## src/rtl/mem_pkg.sv

```systemverilog
// ---------------------------------------------------------------------------
// mem_pkg: shared FSM encoding, access-size codes and address defaults. rev 1.0
// ---------------------------------------------------------------------------
`default_nettype none

package mem_pkg;

  typedef enum logic [2:0] {
    IDLE  = 3'd0,
    IF_RD = 3'd1,
    D_RD  = 3'd2,
    D_WR  = 3'd3,
    RESP  = 3'd4
  } state_t;

  localparam logic [1:0]  SIZE_B            = 2'd0;
  localparam logic [1:0]  SIZE_H            = 2'd1;
  localparam logic [1:0]  SIZE_W            = 2'd2;
  localparam logic [31:0] DEFAULT_BASE_ADDR = 32'h0100_0000;

  // Size code 3 is reserved and always treated as misaligned.
  function automatic logic misaligned(input logic [1:0] off, input logic [1:0] size);
    case (size)
      SIZE_B:  return 1'b0;
      SIZE_H:  return off[0];
      SIZE_W:  return off != 2'b00;
      default: return 1'b1;
    endcase
  endfunction

endpackage

`default_nettype wire

```

## src/rtl/mem_arbiter_if.sv

```systemverilog
// ---------------------------------------------------------------------------
// mem_arbiter_if: fetch, data and memory-side signals of the arbiter. rev 1.0
// ---------------------------------------------------------------------------
`default_nettype none

interface mem_arbiter_if;
  logic        if_req;
  logic [31:0] if_addr;
  logic        if_gnt;
  logic        if_rvalid;
  logic [31:0] if_rdata;

  logic        d_req;
  logic        d_we;
  logic [31:0] d_addr;
  logic [31:0] d_wdata;
  logic [1:0]  d_size;
  logic        d_unsigned;
  logic        d_gnt;
  logic        d_rvalid;
  logic [31:0] d_rdata;
  logic        d_err;

  logic [31:0] mem_address;
  logic [31:0] mem_data_in;
  logic [31:0] mem_data_out;
  logic        mem_read_write;
  logic [1:0]  mem_access_size;

  modport slave (
    input  if_req, if_addr, d_req, d_we, d_addr, d_wdata, d_size, d_unsigned, mem_data_out,
    output if_gnt, if_rvalid, if_rdata, d_gnt, d_rvalid, d_rdata, d_err,
           mem_address, mem_data_in, mem_read_write, mem_access_size
  );

  modport master (
    output if_req, if_addr, d_req, d_we, d_addr, d_wdata, d_size, d_unsigned, mem_data_out,
    input  if_gnt, if_rvalid, if_rdata, d_gnt, d_rvalid, d_rdata, d_err,
           mem_address, mem_data_in, mem_read_write, mem_access_size
  );
endinterface

`default_nettype wire

```

## src/rtl/mem_lane_align.sv

```systemverilog
// ---------------------------------------------------------------------------
// mem_lane_align: store-lane merge and load-lane extract/extend. rev 1.0
// ---------------------------------------------------------------------------
`default_nettype none

module mem_lane_align
  import mem_pkg::*;
(
  input  logic [1:0]  byte_off,
  input  logic [1:0]  size,
  input  logic        is_unsigned,
  input  logic [31:0] old_word,
  input  logic [31:0] wdata,
  input  logic [31:0] rword,
  output logic [31:0] merged,
  output logic [31:0] loaded
);

  logic [4:0]  sh_b;
  logic [4:0]  sh_h;
  logic [7:0]  sel_b;
  logic [15:0] sel_h;

  assign sh_b  = {byte_off, 3'b000};
  assign sh_h  = {byte_off[1], 4'b0000};
  assign sel_b = 8'(rword >> sh_b);
  assign sel_h = 16'(rword >> sh_h);

  always_comb begin
    merged = old_word;
    loaded = rword;
    case (size)
      SIZE_B: begin
        merged = (old_word & ~(32'h0000_00FF << sh_b)) | ({24'b0, wdata[7:0]} << sh_b);
        loaded = is_unsigned ? {24'b0, sel_b} : {{24{sel_b[7]}}, sel_b};
      end
      SIZE_H: begin
        merged = (old_word & ~(32'h0000_FFFF << sh_h)) | ({16'b0, wdata[15:0]} << sh_h);
        loaded = is_unsigned ? {16'b0, sel_h} : {{16{sel_h[15]}}, sel_h};
      end
      default: merged = wdata;
    endcase
  end

endmodule

`default_nettype wire

```

## src/rtl/mem_arbiter.sv

```systemverilog
// ---------------------------------------------------------------------------
// mem_arbiter: fetch/data arbiter onto one word-wide byte-addressed memory. rev 1.0
// ---------------------------------------------------------------------------
`default_nettype none

module mem_arbiter
  import mem_pkg::*;
#(
  parameter logic [31:0] BASE_ADDR = DEFAULT_BASE_ADDR,
  parameter int unsigned MEM_DEPTH = 1048576
) (
  input  logic         clock,
  input  logic         reset,
  mem_arbiter_if.slave bus
);

  state_t      state, state_n;
  logic        data_owner;
  logic [31:0] addr_q, wdata_q, cap_q, if_rdata_q, d_rdata_q;
  logic [1:0]  size_q, fair_cnt;
  logic        we_q, uns_q, err_q;
  logic        if_gnt, d_gnt, if_err_in, d_err_in, mem_state;
  logic [31:0] merged, loaded;

  function automatic logic in_range(input logic [31:0] a);
    logic [31:0] off;
    off = a - BASE_ADDR;
    return (a >= BASE_ADDR) && (off < MEM_DEPTH);
  endfunction

  assign if_err_in = misaligned(bus.if_addr[1:0], SIZE_W) || !in_range(bus.if_addr);
  assign d_err_in  = misaligned(bus.d_addr[1:0], bus.d_size) || !in_range(bus.d_addr);

  mem_lane_align u_align (
    .byte_off   (addr_q[1:0]),
    .size       (size_q),
    .is_unsigned(uns_q),
    .old_word   (cap_q),
    .wdata      (wdata_q),
    .rword      (bus.mem_data_out),
    .merged     (merged),
    .loaded     (loaded)
  );

  // Grants are gated by reset so nothing is accepted while the block is held.
  always_comb begin
    state_n = state;
    if_gnt  = 1'b0;
    d_gnt   = 1'b0;
    case (state)
      IDLE: begin
        if (reset) begin
          if (bus.if_req && (!bus.d_req || fair_cnt == 2'd2)) begin
            if_gnt  = 1'b1;
            state_n = if_err_in ? RESP : IF_RD;
          end else if (bus.d_req) begin
            d_gnt = 1'b1;
            if (d_err_in)                          state_n = RESP;
            else if (bus.d_we && bus.d_size == SIZE_W) state_n = D_WR;
            else                                   state_n = D_RD;
          end
        end
      end
      IF_RD:   state_n = RESP;
      D_RD:    state_n = we_q ? D_WR : RESP;
      D_WR:    state_n = RESP;
      RESP:    state_n = IDLE;
      default: state_n = IDLE;
    endcase
  end

  always_ff @(posedge clock or negedge reset) begin
    if (!reset) begin
      state      <= IDLE;
      data_owner <= 1'b0;
      addr_q     <= '0;
      wdata_q    <= '0;
      size_q     <= '0;
      we_q       <= 1'b0;
      uns_q      <= 1'b0;
      err_q      <= 1'b0;
      cap_q      <= '0;
      if_rdata_q <= '0;
      d_rdata_q  <= '0;
      fair_cnt   <= '0;
    end else begin
      state <= state_n;
      if (if_gnt) begin
        data_owner <= 1'b0;
        addr_q     <= bus.if_addr;
        wdata_q    <= '0;
        size_q     <= SIZE_W;
        we_q       <= 1'b0;
        uns_q      <= 1'b0;
        err_q      <= if_err_in;
        fair_cnt   <= '0;
        if (if_err_in) if_rdata_q <= '0;
      end else if (d_gnt) begin
        data_owner <= 1'b1;
        addr_q     <= bus.d_addr;
        wdata_q    <= bus.d_wdata;
        size_q     <= bus.d_size;
        we_q       <= bus.d_we;
        uns_q      <= bus.d_unsigned;
        err_q      <= d_err_in;
        // Only data grants made while a fetch waits count toward fairness.
        fair_cnt   <= bus.if_req ? fair_cnt + 2'd1 : 2'd0;
        if (d_err_in) d_rdata_q <= '0;
      end
      if (state == IF_RD) if_rdata_q <= bus.mem_data_out;
      if (state == D_RD) begin
        cap_q <= bus.mem_data_out;
        if (!we_q) d_rdata_q <= loaded;
      end
      if (state == D_WR) d_rdata_q <= '0;
    end
  end

  assign mem_state           = (state == IF_RD) || (state == D_RD) || (state == D_WR);
  assign bus.if_gnt          = if_gnt;
  assign bus.d_gnt           = d_gnt;
  assign bus.if_rvalid       = (state == RESP) && !data_owner;
  assign bus.d_rvalid        = (state == RESP) && data_owner;
  assign bus.d_err           = (state == RESP) && data_owner && err_q;
  assign bus.if_rdata        = if_rdata_q;
  assign bus.d_rdata         = d_rdata_q;
  assign bus.mem_address     = mem_state ? {addr_q[31:2], 2'b00} : 32'h0;
  assign bus.mem_access_size = mem_state ? SIZE_W : 2'd0;
  assign bus.mem_read_write  = (state == D_WR);
  assign bus.mem_data_in     = (state == D_WR) ? merged : 32'h0;

endmodule

`default_nettype wire

```

## src/flat_wrapper.sv

```systemverilog
// flat-port wrapper written by rule: the top's interface ports become plain ports
module mem_arbiter_flat import mem_pkg::*;
#(
  parameter logic [31:0] BASE_ADDR = DEFAULT_BASE_ADDR,
  parameter int unsigned MEM_DEPTH = 1048576
)
  (clock, reset, bus_if_req, bus_if_addr, bus_d_req, bus_d_we, bus_d_addr, bus_d_wdata, bus_d_size, bus_d_unsigned, bus_mem_data_out, bus_if_gnt, bus_if_rvalid, bus_if_rdata, bus_d_gnt, bus_d_rvalid, bus_d_rdata, bus_d_err, bus_mem_address, bus_mem_data_in, bus_mem_read_write, bus_mem_access_size);
  mem_arbiter_if bus_i ();
  input  logic clock;
  input  logic reset;
  input wire logic [$bits(bus_i.if_req)-1:0] bus_if_req;
  input wire logic [$bits(bus_i.if_addr)-1:0] bus_if_addr;
  input wire logic [$bits(bus_i.d_req)-1:0] bus_d_req;
  input wire logic [$bits(bus_i.d_we)-1:0] bus_d_we;
  input wire logic [$bits(bus_i.d_addr)-1:0] bus_d_addr;
  input wire logic [$bits(bus_i.d_wdata)-1:0] bus_d_wdata;
  input wire logic [$bits(bus_i.d_size)-1:0] bus_d_size;
  input wire logic [$bits(bus_i.d_unsigned)-1:0] bus_d_unsigned;
  input wire logic [$bits(bus_i.mem_data_out)-1:0] bus_mem_data_out;
  output wire logic [$bits(bus_i.if_gnt)-1:0] bus_if_gnt;
  output wire logic [$bits(bus_i.if_rvalid)-1:0] bus_if_rvalid;
  output wire logic [$bits(bus_i.if_rdata)-1:0] bus_if_rdata;
  output wire logic [$bits(bus_i.d_gnt)-1:0] bus_d_gnt;
  output wire logic [$bits(bus_i.d_rvalid)-1:0] bus_d_rvalid;
  output wire logic [$bits(bus_i.d_rdata)-1:0] bus_d_rdata;
  output wire logic [$bits(bus_i.d_err)-1:0] bus_d_err;
  output wire logic [$bits(bus_i.mem_address)-1:0] bus_mem_address;
  output wire logic [$bits(bus_i.mem_data_in)-1:0] bus_mem_data_in;
  output wire logic [$bits(bus_i.mem_read_write)-1:0] bus_mem_read_write;
  output wire logic [$bits(bus_i.mem_access_size)-1:0] bus_mem_access_size;
  assign bus_i.if_req = bus_if_req;
  assign bus_i.if_addr = bus_if_addr;
  assign bus_i.d_req = bus_d_req;
  assign bus_i.d_we = bus_d_we;
  assign bus_i.d_addr = bus_d_addr;
  assign bus_i.d_wdata = bus_d_wdata;
  assign bus_i.d_size = bus_d_size;
  assign bus_i.d_unsigned = bus_d_unsigned;
  assign bus_i.mem_data_out = bus_mem_data_out;
  assign bus_if_gnt = bus_i.if_gnt;
  assign bus_if_rvalid = bus_i.if_rvalid;
  assign bus_if_rdata = bus_i.if_rdata;
  assign bus_d_gnt = bus_i.d_gnt;
  assign bus_d_rvalid = bus_i.d_rvalid;
  assign bus_d_rdata = bus_i.d_rdata;
  assign bus_d_err = bus_i.d_err;
  assign bus_mem_address = bus_i.mem_address;
  assign bus_mem_data_in = bus_i.mem_data_in;
  assign bus_mem_read_write = bus_i.mem_read_write;
  assign bus_mem_access_size = bus_i.mem_access_size;
  mem_arbiter #(.BASE_ADDR(BASE_ADDR), .MEM_DEPTH(MEM_DEPTH)) u_core (.clock(clock), .reset(reset), .bus(bus_i));
endmodule
```

## config.mk

```make
export PLATFORM = ihp-sg13g2
export DESIGN_NAME = mem_arbiter_flat
export DESIGN_NICKNAME = d
export VERILOG_FILES = /design/src/rtl/mem_pkg.sv /design/src/rtl/mem_arbiter_if.sv /design/src/rtl/mem_lane_align.sv /design/src/rtl/mem_arbiter.sv /design/src/flat_wrapper.sv
export SDC_FILE = /design/constraint.sdc
export NUM_CORES = 1
export LEC_CHECK = 0
export ABC_AREA = 1
export BUFFER_PORTS_ARGS = -buffer_cell sg13g2_buf_2
export CELL_PAD_IN_SITES_DETAIL_PLACEMENT = 1
export CELL_PAD_IN_SITES_GLOBAL_PLACEMENT = 2
export CORE_MARGIN = 20
export CORE_UTILIZATION = 35
export DETAILED_ROUTE_END_ITERATION = 10
export PLACE_DENSITY = 0.94
export SLEW_MARGIN = 15
export SYNTH_ARGS = -nofsm -noshare
export SYNTH_HDL_FRONTEND = slang
export SYNTH_SLANG_ARGS = --single-unit
```

## constraint.sdc

```tcl
create_clock -name clock -period 2.5 [get_ports clock]
set_input_delay 0.5 -clock clock [delete_from_list [all_inputs] [get_ports clock]]
set_output_delay 0.5 -clock clock [all_outputs]
set_load 0.01 [all_outputs]
```

==> metrics, run 1 <==
R2R Setup Slk=0.50 ns; row cnt=55; Final Hold Vio Count=0; DRT Pass-1 Iters=4; Setup Crit Path Kind=flop to output port; Hold WC Path Type=flop to flop; Startpoint Class=flop; DP HPWL=40.7 mm; grt peak-use layer=Metal2; post-layout util=45.5%; post-synth top area share=52.8%; library cells used by synthesis=28; Vias/cell=5.97; CTS tree=built; sequential area share after synthesis=52.8%; run status=finished, violations left; IO buf count=268; max-cap violations=0; main area contributors after synthesis=dfrbpq_1, nand2_1, a21oi_1; failing checks=max-fanout violations; n_taps=0; Cells after Synth=1081; Overall Global Routing Usage=10.0%; most instantiated cells after synthesis=nand2_1, dfrbpq_1, a21oi_1; CP Max Fanout=8; Inserted Clock Buffers=49; period utilization=93.5%; residual DRC count=0; Max IR drop VDD=8820 uV; FMAX=428 MHz; Total Wirelength=49.5 mm; Cell Pwr Density=458 mW/mm^2; Synth Cell Area=0.0159 mm^2; Worst Tran Pin Value=0.425 ns; grt Metal3 use=16.9%; Setup TNS=0 ns; ANT nets after route=0; largest net degree at the start of global routing=17; top-count cell post-synth=nand2_1; Synth Area per Inst=14.7 um^2; share of post-route cells with drive strength above 1=23.9%; Synth Register Bits=171; Worst Clk Skew=0.00635 ns; Max Buffers Root-to-Sink=3; clk sinks=171; WP data arrival=1.84 ns; Worst-path clk slew=0.02 ns; WL per Instance=33.9 um; Final setup violation count=0; Total Power=9.21 mW; max-fanout violation count=1; final slew viol count=0; Metal4 Use GR=0.0947%; Skew-Pair Late Insertion Delay=0.37 ns; crit end category=output port; cell taking the most area after synthesis=dfrbpq_1; Area Growth Syn to Fin=26.9%; vias in the first global route=9329; NumNets Final=1586; yosys warns=1; Metal2 usage=23.8%; Die Y=253 um; Slew HR=83.0%; die width=253 um; H-tree Lvls=5; first-pass GRT wire length=71.6 mm; dpl ws=0.453 ns; initial antenna violation count=0; worst setup margin=0.163 ns; initial DRC count=490; Core Region=0.0442 mm^2; die footprint=0.0639 mm^2; GRT overflow=0; ant diodes=0; Req. time, crit path=2.00 ns; hold buffer count at cts=0; P_leak=1480 nW; crit path time final=2.34 ns; Primary FF master, synth=dfrbpq_1; Routability Congestion=0.612; clock root buffer=buf_8; I/O pins=272; via count=8707; Starting Density=35.9%
==> path summary, 6_finish.rpt <==
path	start	end	cells after the start
setup / recovery	u_core.size_q[1]	bus_mem_data_in[4]	10
hold / removal	u_core.bus.if_rdata[10]	u_core.bus.if_rdata[10]	2
setup reg to reg	u_core.state[1]	u_core.bus.d_rdata[24]	8
hold reg to reg	u_core.bus.if_rdata[10]	u_core.bus.if_rdata[10]	2
max in group asynchronous	reset	u_core.cap_q[27]	7
min in group asynchronous	reset	u_core.addr_q[28]	2
==> final cells by class <==
class | instances | area [um^2]
tie | 3 | 21.8
timing repair buffer | 390 | 3320
fill | 3159 | 24100
sequential | 171 | 8380
multi-input combinational | 706 | 6130
clock inverter | 11 | 59.9
clock buffer | 49 | 1500
inverter | 129 | 713
==> cells in the final DEF, fill, tap and decap left out <==
master / n
and2_1: 3
nor3_1: 21
inv_2: 3
tielo: 3
nand2_2: 7
nor2b_1: 9
buf_8: 33
o21ai_1: 103
nand2_1: 216
and3_1: 1
a21oi_1: 131
nand3_1: 15
nor2_2: 6
nand4_1: 1
buf_2: 268
nor2_1: 103
nand2b_1: 2
a21o_1: 6
xor2_1: 1
buf_1: 122
a22oi_1: 52
dfrbpq_1: 171
inv_4: 1
nand3b_1: 2
a21oi_2: 14
inv_1: 136
a221oi_1: 13
buf_16: 16
==> cells by family after synthesis <==
kind of cell	after synthesis	share of synthesized area [%]
other	1	0.0458
buffers and inverters	203	8.52
AO/OA/AOI/OAI	319	19.9
AND/OR/NAND/NOR	386	18.6
XOR/XNOR	1	0.0915
flip-flops	171	52.8
==> report_power, final <==
part | total [mW] | switching [mW] | internal [mW]
Clock | 2.83 | 0.919 | 1.91
Combinational | 1.75 | 1.19 | 0.564
Sequential | 4.62 | 0.216 | 4.41
Total | 9.21 | 2.33 | 6.88
==> worst max-delay path: stages, from the launching register on <==
cell and delay (ns):
dfrbpq_1 0.25, inv_1 0.13, nand2_2 0.11, buf_1 0.14
inv_1 0.13, nor2_2 0.13, buf_1 0.16, buf_1 0.16
o21ai_1 0.08, a21oi_1 0.07, buf_2 0.11
==> flip-flops by register name, indices dropped and copies added, names as in the netlist <==
signal,flops
u_core.addr_q,32
u_core.bus.d_rdata,32
u_core.bus.if_rdata,32
u_core.cap_q,32
u_core.data_owner,1
u_core.err_q,1
u_core.fair_cnt,2
u_core.size_q,2
u_core.state,3
u_core.uns_q,1
u_core.wdata_q,32
u_core.we_q,1
==> layer usage <==
layer | wire, um | vias up | part of all wire [%]
Metal1 | - | 4442 | -
Metal2 | 24900 | 4119 | 50
Metal3 | 23400 | 146 | 47
Metal4 | 1270 | 0 | 2.6
Metal5 | 0 | - | 0
==> repair_timing <==
action	CTS	global route
endpoints found under the setup margin	0	8
resized for setup	0	2
setup buffers	0	3
==> stage by stage <==
| step | std cells | hold slack, ns | area, um^2 |
|---|---|---|---|
| 6_report | 1459 | 0.290 | 20100 |
| 5_1_grt | 1459 | 0.267 | 20100 |
| 4_1_cts | 1456 | 0.268 | 20100 |
| 3_5_place_dp | 1396 | 0.281 | 18500 |
| 3_3_place_gp | 1396 | 0.278 | 18500 |
| 2_1_floorplan | 1083 | 0.276 | 15900 |
(Power assumes the default switching activity.)
==> inputs of run 2 (changes only) <==
PLACE_DENSITY = not set   (was 0.94)
PLACE_DENSITY_LB_ADDON = 0.2   (was not set)
==> run 2 against run 1 <==
Compared with the run above:
- the flow still finishes with violations (max-fanout violations)
- core utilization up 0.086 points
- cell count rose by 0.14%
- register-to-register slack better by 0.38 ns
- fmax increased by 2.9%
- global-route usage up 0.15 points
- clock skew about the same
- count of clock-buffer cells in the layout unchanged
- via count fell by 1.7%
- first-iteration DRC count is 26% lower
==> metrics, run 2 (synthesis results as in run 1) <==
run status=finished, violations left (unchanged); failing checks=max-fanout violations (unchanged); Setup Crit Path Kind=flop to output port (unchanged); Total Power=9.25 mW (was 9.21 mW); CP bufs+invs=4 (was 6); clk sinks=171 (unchanged); Total Wirelength=49.7 mm (was 49.5 mm); die width=253 um (unchanged); Req. time, crit path=2.00 ns (about the same); Slowest cell on crit path=dfrbpq_1 (unchanged); dpl ws=0.529 ns (was 0.453 ns); largest net degree at the start of global routing=17 (unchanged); Skew-Pair Late Insertion Delay=0.37 ns (about the same); initial antenna violation count=0 (unchanged); Max IR drop VDD=12000 uV (was 8820 uV); via count=8557 (was 8707); Metal4 WL=995 um (was 1.27 mm); crit-path max cell delay=0.27 ns (was 0.25 ns); Vias/cell=5.86 (was 5.97); ant diodes=0 (unchanged); ANT nets after route=0 (unchanged); post-layout util=45.6% (was 45.5%); I/O pins=272 (unchanged); CP Max Fanout=8 (unchanged); Max Buffers Root-to-Sink=3 (unchanged); final slew viol count=0 (unchanged); Metal2 wire length=24.7 mm (was 24.9 mm); Overall Global Routing Usage=10.2% (was 10.0%); P_leak=1480 nW (about the same); IO buf count=268 (unchanged); H-tree Lvls=5 (unchanged); Area Growth Syn to Fin=27.1% (was 26.9%); Finished Layout Cells=1461 (was 1459); CTS tree=built (unchanged); Hold Crit Start=u_core.bus.if_rdata[29] (was u_core.bus.if_rdata[10]); RSZ-0062 raised after global routing=no; cell area after layout=0.0202 mm^2 (was 0.0201 mm^2); Final Hold Vio Count=0 (unchanged); crit path time final=2.27 ns (was 2.34 ns); NumNets Final=1588 (was 1586); Placed Area=0.0186 mm^2 (was 0.0185 mm^2); FMAX=440 MHz (was 428 MHz); n_taps=0 (unchanged); Starting Density=35.9% (unchanged); Startpoint Class=flop (unchanged); Worst Clk Skew=0.00602 ns (was 0.00635 ns); Hold WC Path Type=flop to flop (unchanged); Inserted Clock Buffers=49 (unchanged); Setup TNS=0 ns (unchanged); share of post-route cells with drive strength above 1=24.2% (was 23.9%); worst setup margin=0.228 ns (was 0.163 ns); clock root buffer=buf_8 (unchanged); max-fanout violation count=1 (unchanged); Final setup violation count=0 (unchanged); DRT Pass-1 Iters=4 (unchanged); GRT overflow=0 (unchanged); cell family with most CP delay=buffers and inverters (unchanged); WL per Instance=34.0 um (was 33.9 um); Hold WS=0.288 ns (was 0.290 ns); DR WL Metal3=24.0 mm (was 23.4 mm); placed cells=1397 (was 1396); crit path launch=u_core.size_q[1] (unchanged); Worst Tran Pin Value=0.312 ns (was 0.425 ns); CP Cell Sequence=inv_1 > nand2_1 > inv_1 > nor2_2 > buf_1 > o21ai_1 > a21oi_1 > buf_2 (was inv_1 > nand2_2 > buf_1 > inv_1 > nor2_2 > buf_1 > buf_1 > o21ai_1 > a21oi_1 > buf_2); vias in the first global route=9465 (was 9329); WP data arrival=1.77 ns (was 1.84 ns); beginning of the worst register-to-register path=u_core.state[1] (unchanged); row cnt=55 (unchanged); max-cap violations=0 (unchanged); initial DRC count=365 (was 490); DP HPWL=41.5 mm (was 40.7 mm); die footprint=0.0639 mm^2 (unchanged); Cell Pwr Density=459 mW/mm^2 (was 458 mW/mm^2); Core Region=0.0442 mm^2 (unchanged); crit end category=output port (unchanged); first-pass GRT wire length=72.5 mm (was 71.6 mm); Worst-path clk slew=0.03 ns (was 0.02 ns); commonest non-fill, non-tap cell in the layout=buf_2 (unchanged); residual DRC count=0 (unchanged); Slew HR=87.6% (was 83.0%); period utilization=90.9% (was 93.5%); Routability Congestion=0.591 (was 0.612); cell mode on critical path=inv_1 (was buf_1); Die Y=253 um (unchanged); most frequent cells in the layout=buf_2, nand2_1, dfrbpq_1 (unchanged)
-- run 2: area by class of cell --
type	instances	area, um^2
Clock inverter	11	59.9
Timing Repair Buffer	392	3350
Clock buffer	49	1500
Inverter	129	713
Fill cell	3179	24000
Tie cell	3	21.8
Multi-Input combinational cell	706	6130
Sequential cell	171	8380
-- run 2: final timing paths --
path,endpoint,slack [ns],cells past startpoint
max,bus_mem_data_in[6],0.23,8
min,u_core.bus.if_rdata[29],0.29,2
max reg2reg,u_core.addr_q[17],0.88,10
min reg2reg,u_core.bus.if_rdata[29],0.29,2
max in group asynchronous,u_core.wdata_q[21],0.97,6
min in group asynchronous,u_core.addr_q[21],0.37,1
-- run 2: worst min-delay path, stage by stage (launching register included) --
cell      delay [ns]
dfrbpq_1        0.17
nand2_1         0.04
o21ai_1         0.04
-- run 2: what timing repair did --
action	4_1_cts	5_1_grt
setup buffers	0	4
resized for setup	0	2
hold buffers	0	0
setup endpoints to repair	0	5
-- run 2: report_power, final --
| group | switching [mW] | internal (mW) |
|---|---|---|
| logic | 1.22 | 0.576 |
| registers | 0.221 | 4.41 |
| clock network | 0.917 | 1.91 |
| total | 2.36 | 6.89 |
-- run 2: metal layers --
layer / up-vias / GRT usage [%] / part of all wire [%]
Metal4: 3 / 0.250 / 2.0
Metal5: - / 0 / 0.042
Metal1: 4439 / - / -
Metal3: 113 / 17.5 / 48
Metal2: 4002 / 23.5 / 50
==> inputs of run 3 (changes only) <==
CELL_PAD_IN_SITES_DETAIL_PLACEMENT = 0   (was 1)
==> run 3 against run 2 <==
Compared with the run above:
- fmax shrank 1.2%
- clock power about the same
- the flow still finishes with violations (max-fanout violations)
- sequential share of layout area increased by 0.067 points
- final area decreased by 0.16%
- die area is the same
- combinational power is 2% lower
- global-route usage is 0.34 points lower
- sequential power hardly changed
- register-to-register slack better by 0.03 ns
- clock skew hardly changed
- count of clock-buffer cells in the layout unchanged
==> metrics, run 3 (synthesis results as in run 1) <==
run status=finished, violations left (unchanged); failing checks=max-fanout violations (unchanged); I/O pins=272 (unchanged); post-layout util=45.5% (was 45.6%); Multi-input gate area=0.00613 mm^2 (about the same); Worst-path clk slew=0.02 ns (was 0.03 ns); Setup Crit Path Kind=flop to output port (unchanged); Int Power=6.88 mW (was 6.89 mW); Fill cells=2789 (was 3179); GRT overflow=0 (unchanged); ANT nets after route=0 (unchanged); max-cap violations=0 (unchanged); DP HPWL=40.3 mm (was 41.5 mm); final slew viol count=0 (unchanged); Seq pwr share=50.4% (was 50.0%); Max IR drop VDD=10200 uV (was 12000 uV); residual DRC count=0 (unchanged); CTS tree=built (unchanged); Total Wirelength=48.2 mm (was 49.7 mm); Worst Clk Skew=0.00601 ns (was 0.00602 ns); cell family with most CP delay=buffers and inverters (unchanged); switching share of total power=25.1% (was 25.5%); Comb power frac=19.0% (was 19.4%); Routability Congestion=0.591 (unchanged); Final setup violation count=0 (unchanged); P_leak=1600 nW (was 1480 nW); n_taps=0 (unchanged); crit path time final=2.30 ns (was 2.27 ns); die width=253 um (unchanged); Overall Global Routing Usage=9.84% (was 10.2%); Skew-Pair Late Insertion Delay=0.37 ns (about the same); clock root buffer=buf_8 (unchanged); Final Hold Vio Count=0 (unchanged); CP Cell Sequence=inv_1 > nand2_1 > inv_1 > nor2_2 > buf_1 > o21ai_1 > a21oi_1 > buf_2 (unchanged); crit end category=output port (unchanged); Area Growth Syn to Fin=26.9% (was 27.1%); Register Area=0.00838 mm^2 (unchanged); Metal2 wire length=24.0 mm (was 24.7 mm); Slowest cell on crit path=dfrbpq_1 (unchanged); grt peak-use layer=Metal2 (unchanged); WP data arrival=1.80 ns (was 1.77 ns); clock network fraction of total power=30.6% (about the same); CP Max Fanout=8 (unchanged); WL per Instance=33.1 um (was 34.0 um); Core Region=0.0442 mm^2 (unchanged); commonest non-fill, non-tap cell in the layout=buf_2 (unchanged); first-pass GRT wire length=69.7 mm (was 72.5 mm); clk sinks=171 (unchanged); FMAX=435 MHz (was 440 MHz); grt Metal3 use=17.2% (was 17.5%); DRT Pass-1 Iters=4 (unchanged); row cnt=55 (unchanged); Vias/cell=5.79 (was 5.86); Metal2 usage=22.7% (was 23.5%); share of post-route cells with drive strength above 1=24.2% (about the same); Metal4 WL=550 um (was 995 um); DR WL Metal3=23.6 mm (was 24.0 mm); Hold WC Path Type=flop to flop (unchanged); Req. time, crit path=2.00 ns (about the same); CP bufs+invs=4 (unchanged); vias in the first global route=9044 (was 9465); NumNets Final=1584 (was 1588); Psw=2.31 mW (was 2.36 mW); Inserted Clock Buffers=49 (unchanged); H-tree Lvls=5 (unchanged); Starting Density=35.9% (unchanged); largest net degree at the start of global routing=17 (unchanged); most frequent cells in the layout=buf_2, nand2_1, dfrbpq_1 (unchanged); initial antenna violation count=0 (unchanged); Metal4 Use GR=0% (was 0.250%); period utilization=92.0% (was 90.9%); initial DRC count=383 (was 365); Slew HR=85.9% (was 87.6%); RSZ-0062 raised after global routing=no (unchanged); IO buf count=268 (unchanged); Worst Tran Pin Value=0.353 ns (was 0.312 ns); cell mode on critical path=inv_1 (unchanged); Setup TNS=0 ns (unchanged); Cell Pwr Density=457 mW/mm^2 (was 459 mW/mm^2); ant diodes=0 (unchanged); Startpoint Class=flop (unchanged); postcts setup bufs=0 (unchanged); crit-path max cell delay=0.27 ns (about the same); via count=8437 (was 8557); die footprint=0.0639 mm^2 (unchanged); Max Buffers Root-to-Sink=3 (unchanged); Die Y=253 um (unchanged); max-fanout violation count=1 (unchanged)
run 3: cell types whose count changed in the layout (fill, tap and decap cells not counted):
cell and change:
nor2_1 +1, nor2_2 -1, buf_1 -4
run 3: area by class of cell:
cell class / instances / share of cell area, %
flip-flops and latches: 171 / 41.6
tie cells: 3 / 0.108
clock inverters: 11 / 0.297
repair buffers: 388 / 16.5
clock buffers: 49 / 7.47
inverters: 129 / 3.54
multi-input cells: 706 / 30.4
run 3: metrics by stage:
step	total power, mW	worst slack (ns)	hold slack (ns)	area [um^2]	instances
2_1_floorplan	5.67	0.979	0.276	15900	1083
3_3_place_gp	6.39	0.570	0.279	18600	1397
3_5_place_dp	6.39	0.536	0.282	18600	1397
4_1_cts	9.22	0.139	0.267	20100	1457
5_1_grt	9.60	0.0539	0.260	20100	1457
6_report	9.19	0.199	0.287	20100	1457
run 3: routing by layer:
layer   up-vias  share of wire [%]
Metal1     4438                  -
Metal2     3898                 50
Metal3      101                 49
Metal4        0                1.1
Metal5        -                  0
run 3: worst paths after layout:
check	start	endpoint	slack, ns	cells after the start
min in group asynchronous	reset	u_core.addr_q[21]	0.38	1
max in group asynchronous	reset	u_core.wdata_q[18]	0.97	6
worst min register to register	u_core.bus.if_rdata[20]	u_core.bus.if_rdata[20]	0.29	2
worst max register to register	u_core.state[1]	u_core.addr_q[12]	0.91	10
worst max-delay path	u_core.size_q[1]	bus_mem_data_in[5]	0.20	8
worst min-delay path	u_core.bus.if_rdata[20]	u_core.bus.if_rdata[20]	0.29	2
run 3: repair_timing:
action / 4_1_cts / 5_1_grt
hold buffers: 0 / 0
resized for setup: 0 / 1
setup endpoints to repair: 0 / 1
run 3: worst register-to-register path: cells and delay by family, from the launching register on:
kind	cells	stage delay, ns
buffers and inverters	4	0.63
AOI/OAI and AO/OA	1	0.08
DFF	1	0.19
and+or+nand+nor	5	0.56
run 3: power groups by stage:
stage               Combinational (mW)  Clock (mW)  Sequential (mW)
floorplan                         1.12           0             4.55
global placement                  1.74           0             4.65
detailed placement                1.74           0             4.66
CTS                               1.74        2.84             4.63
global route                      1.96        2.97             4.67
finish                            1.75        2.81             4.63
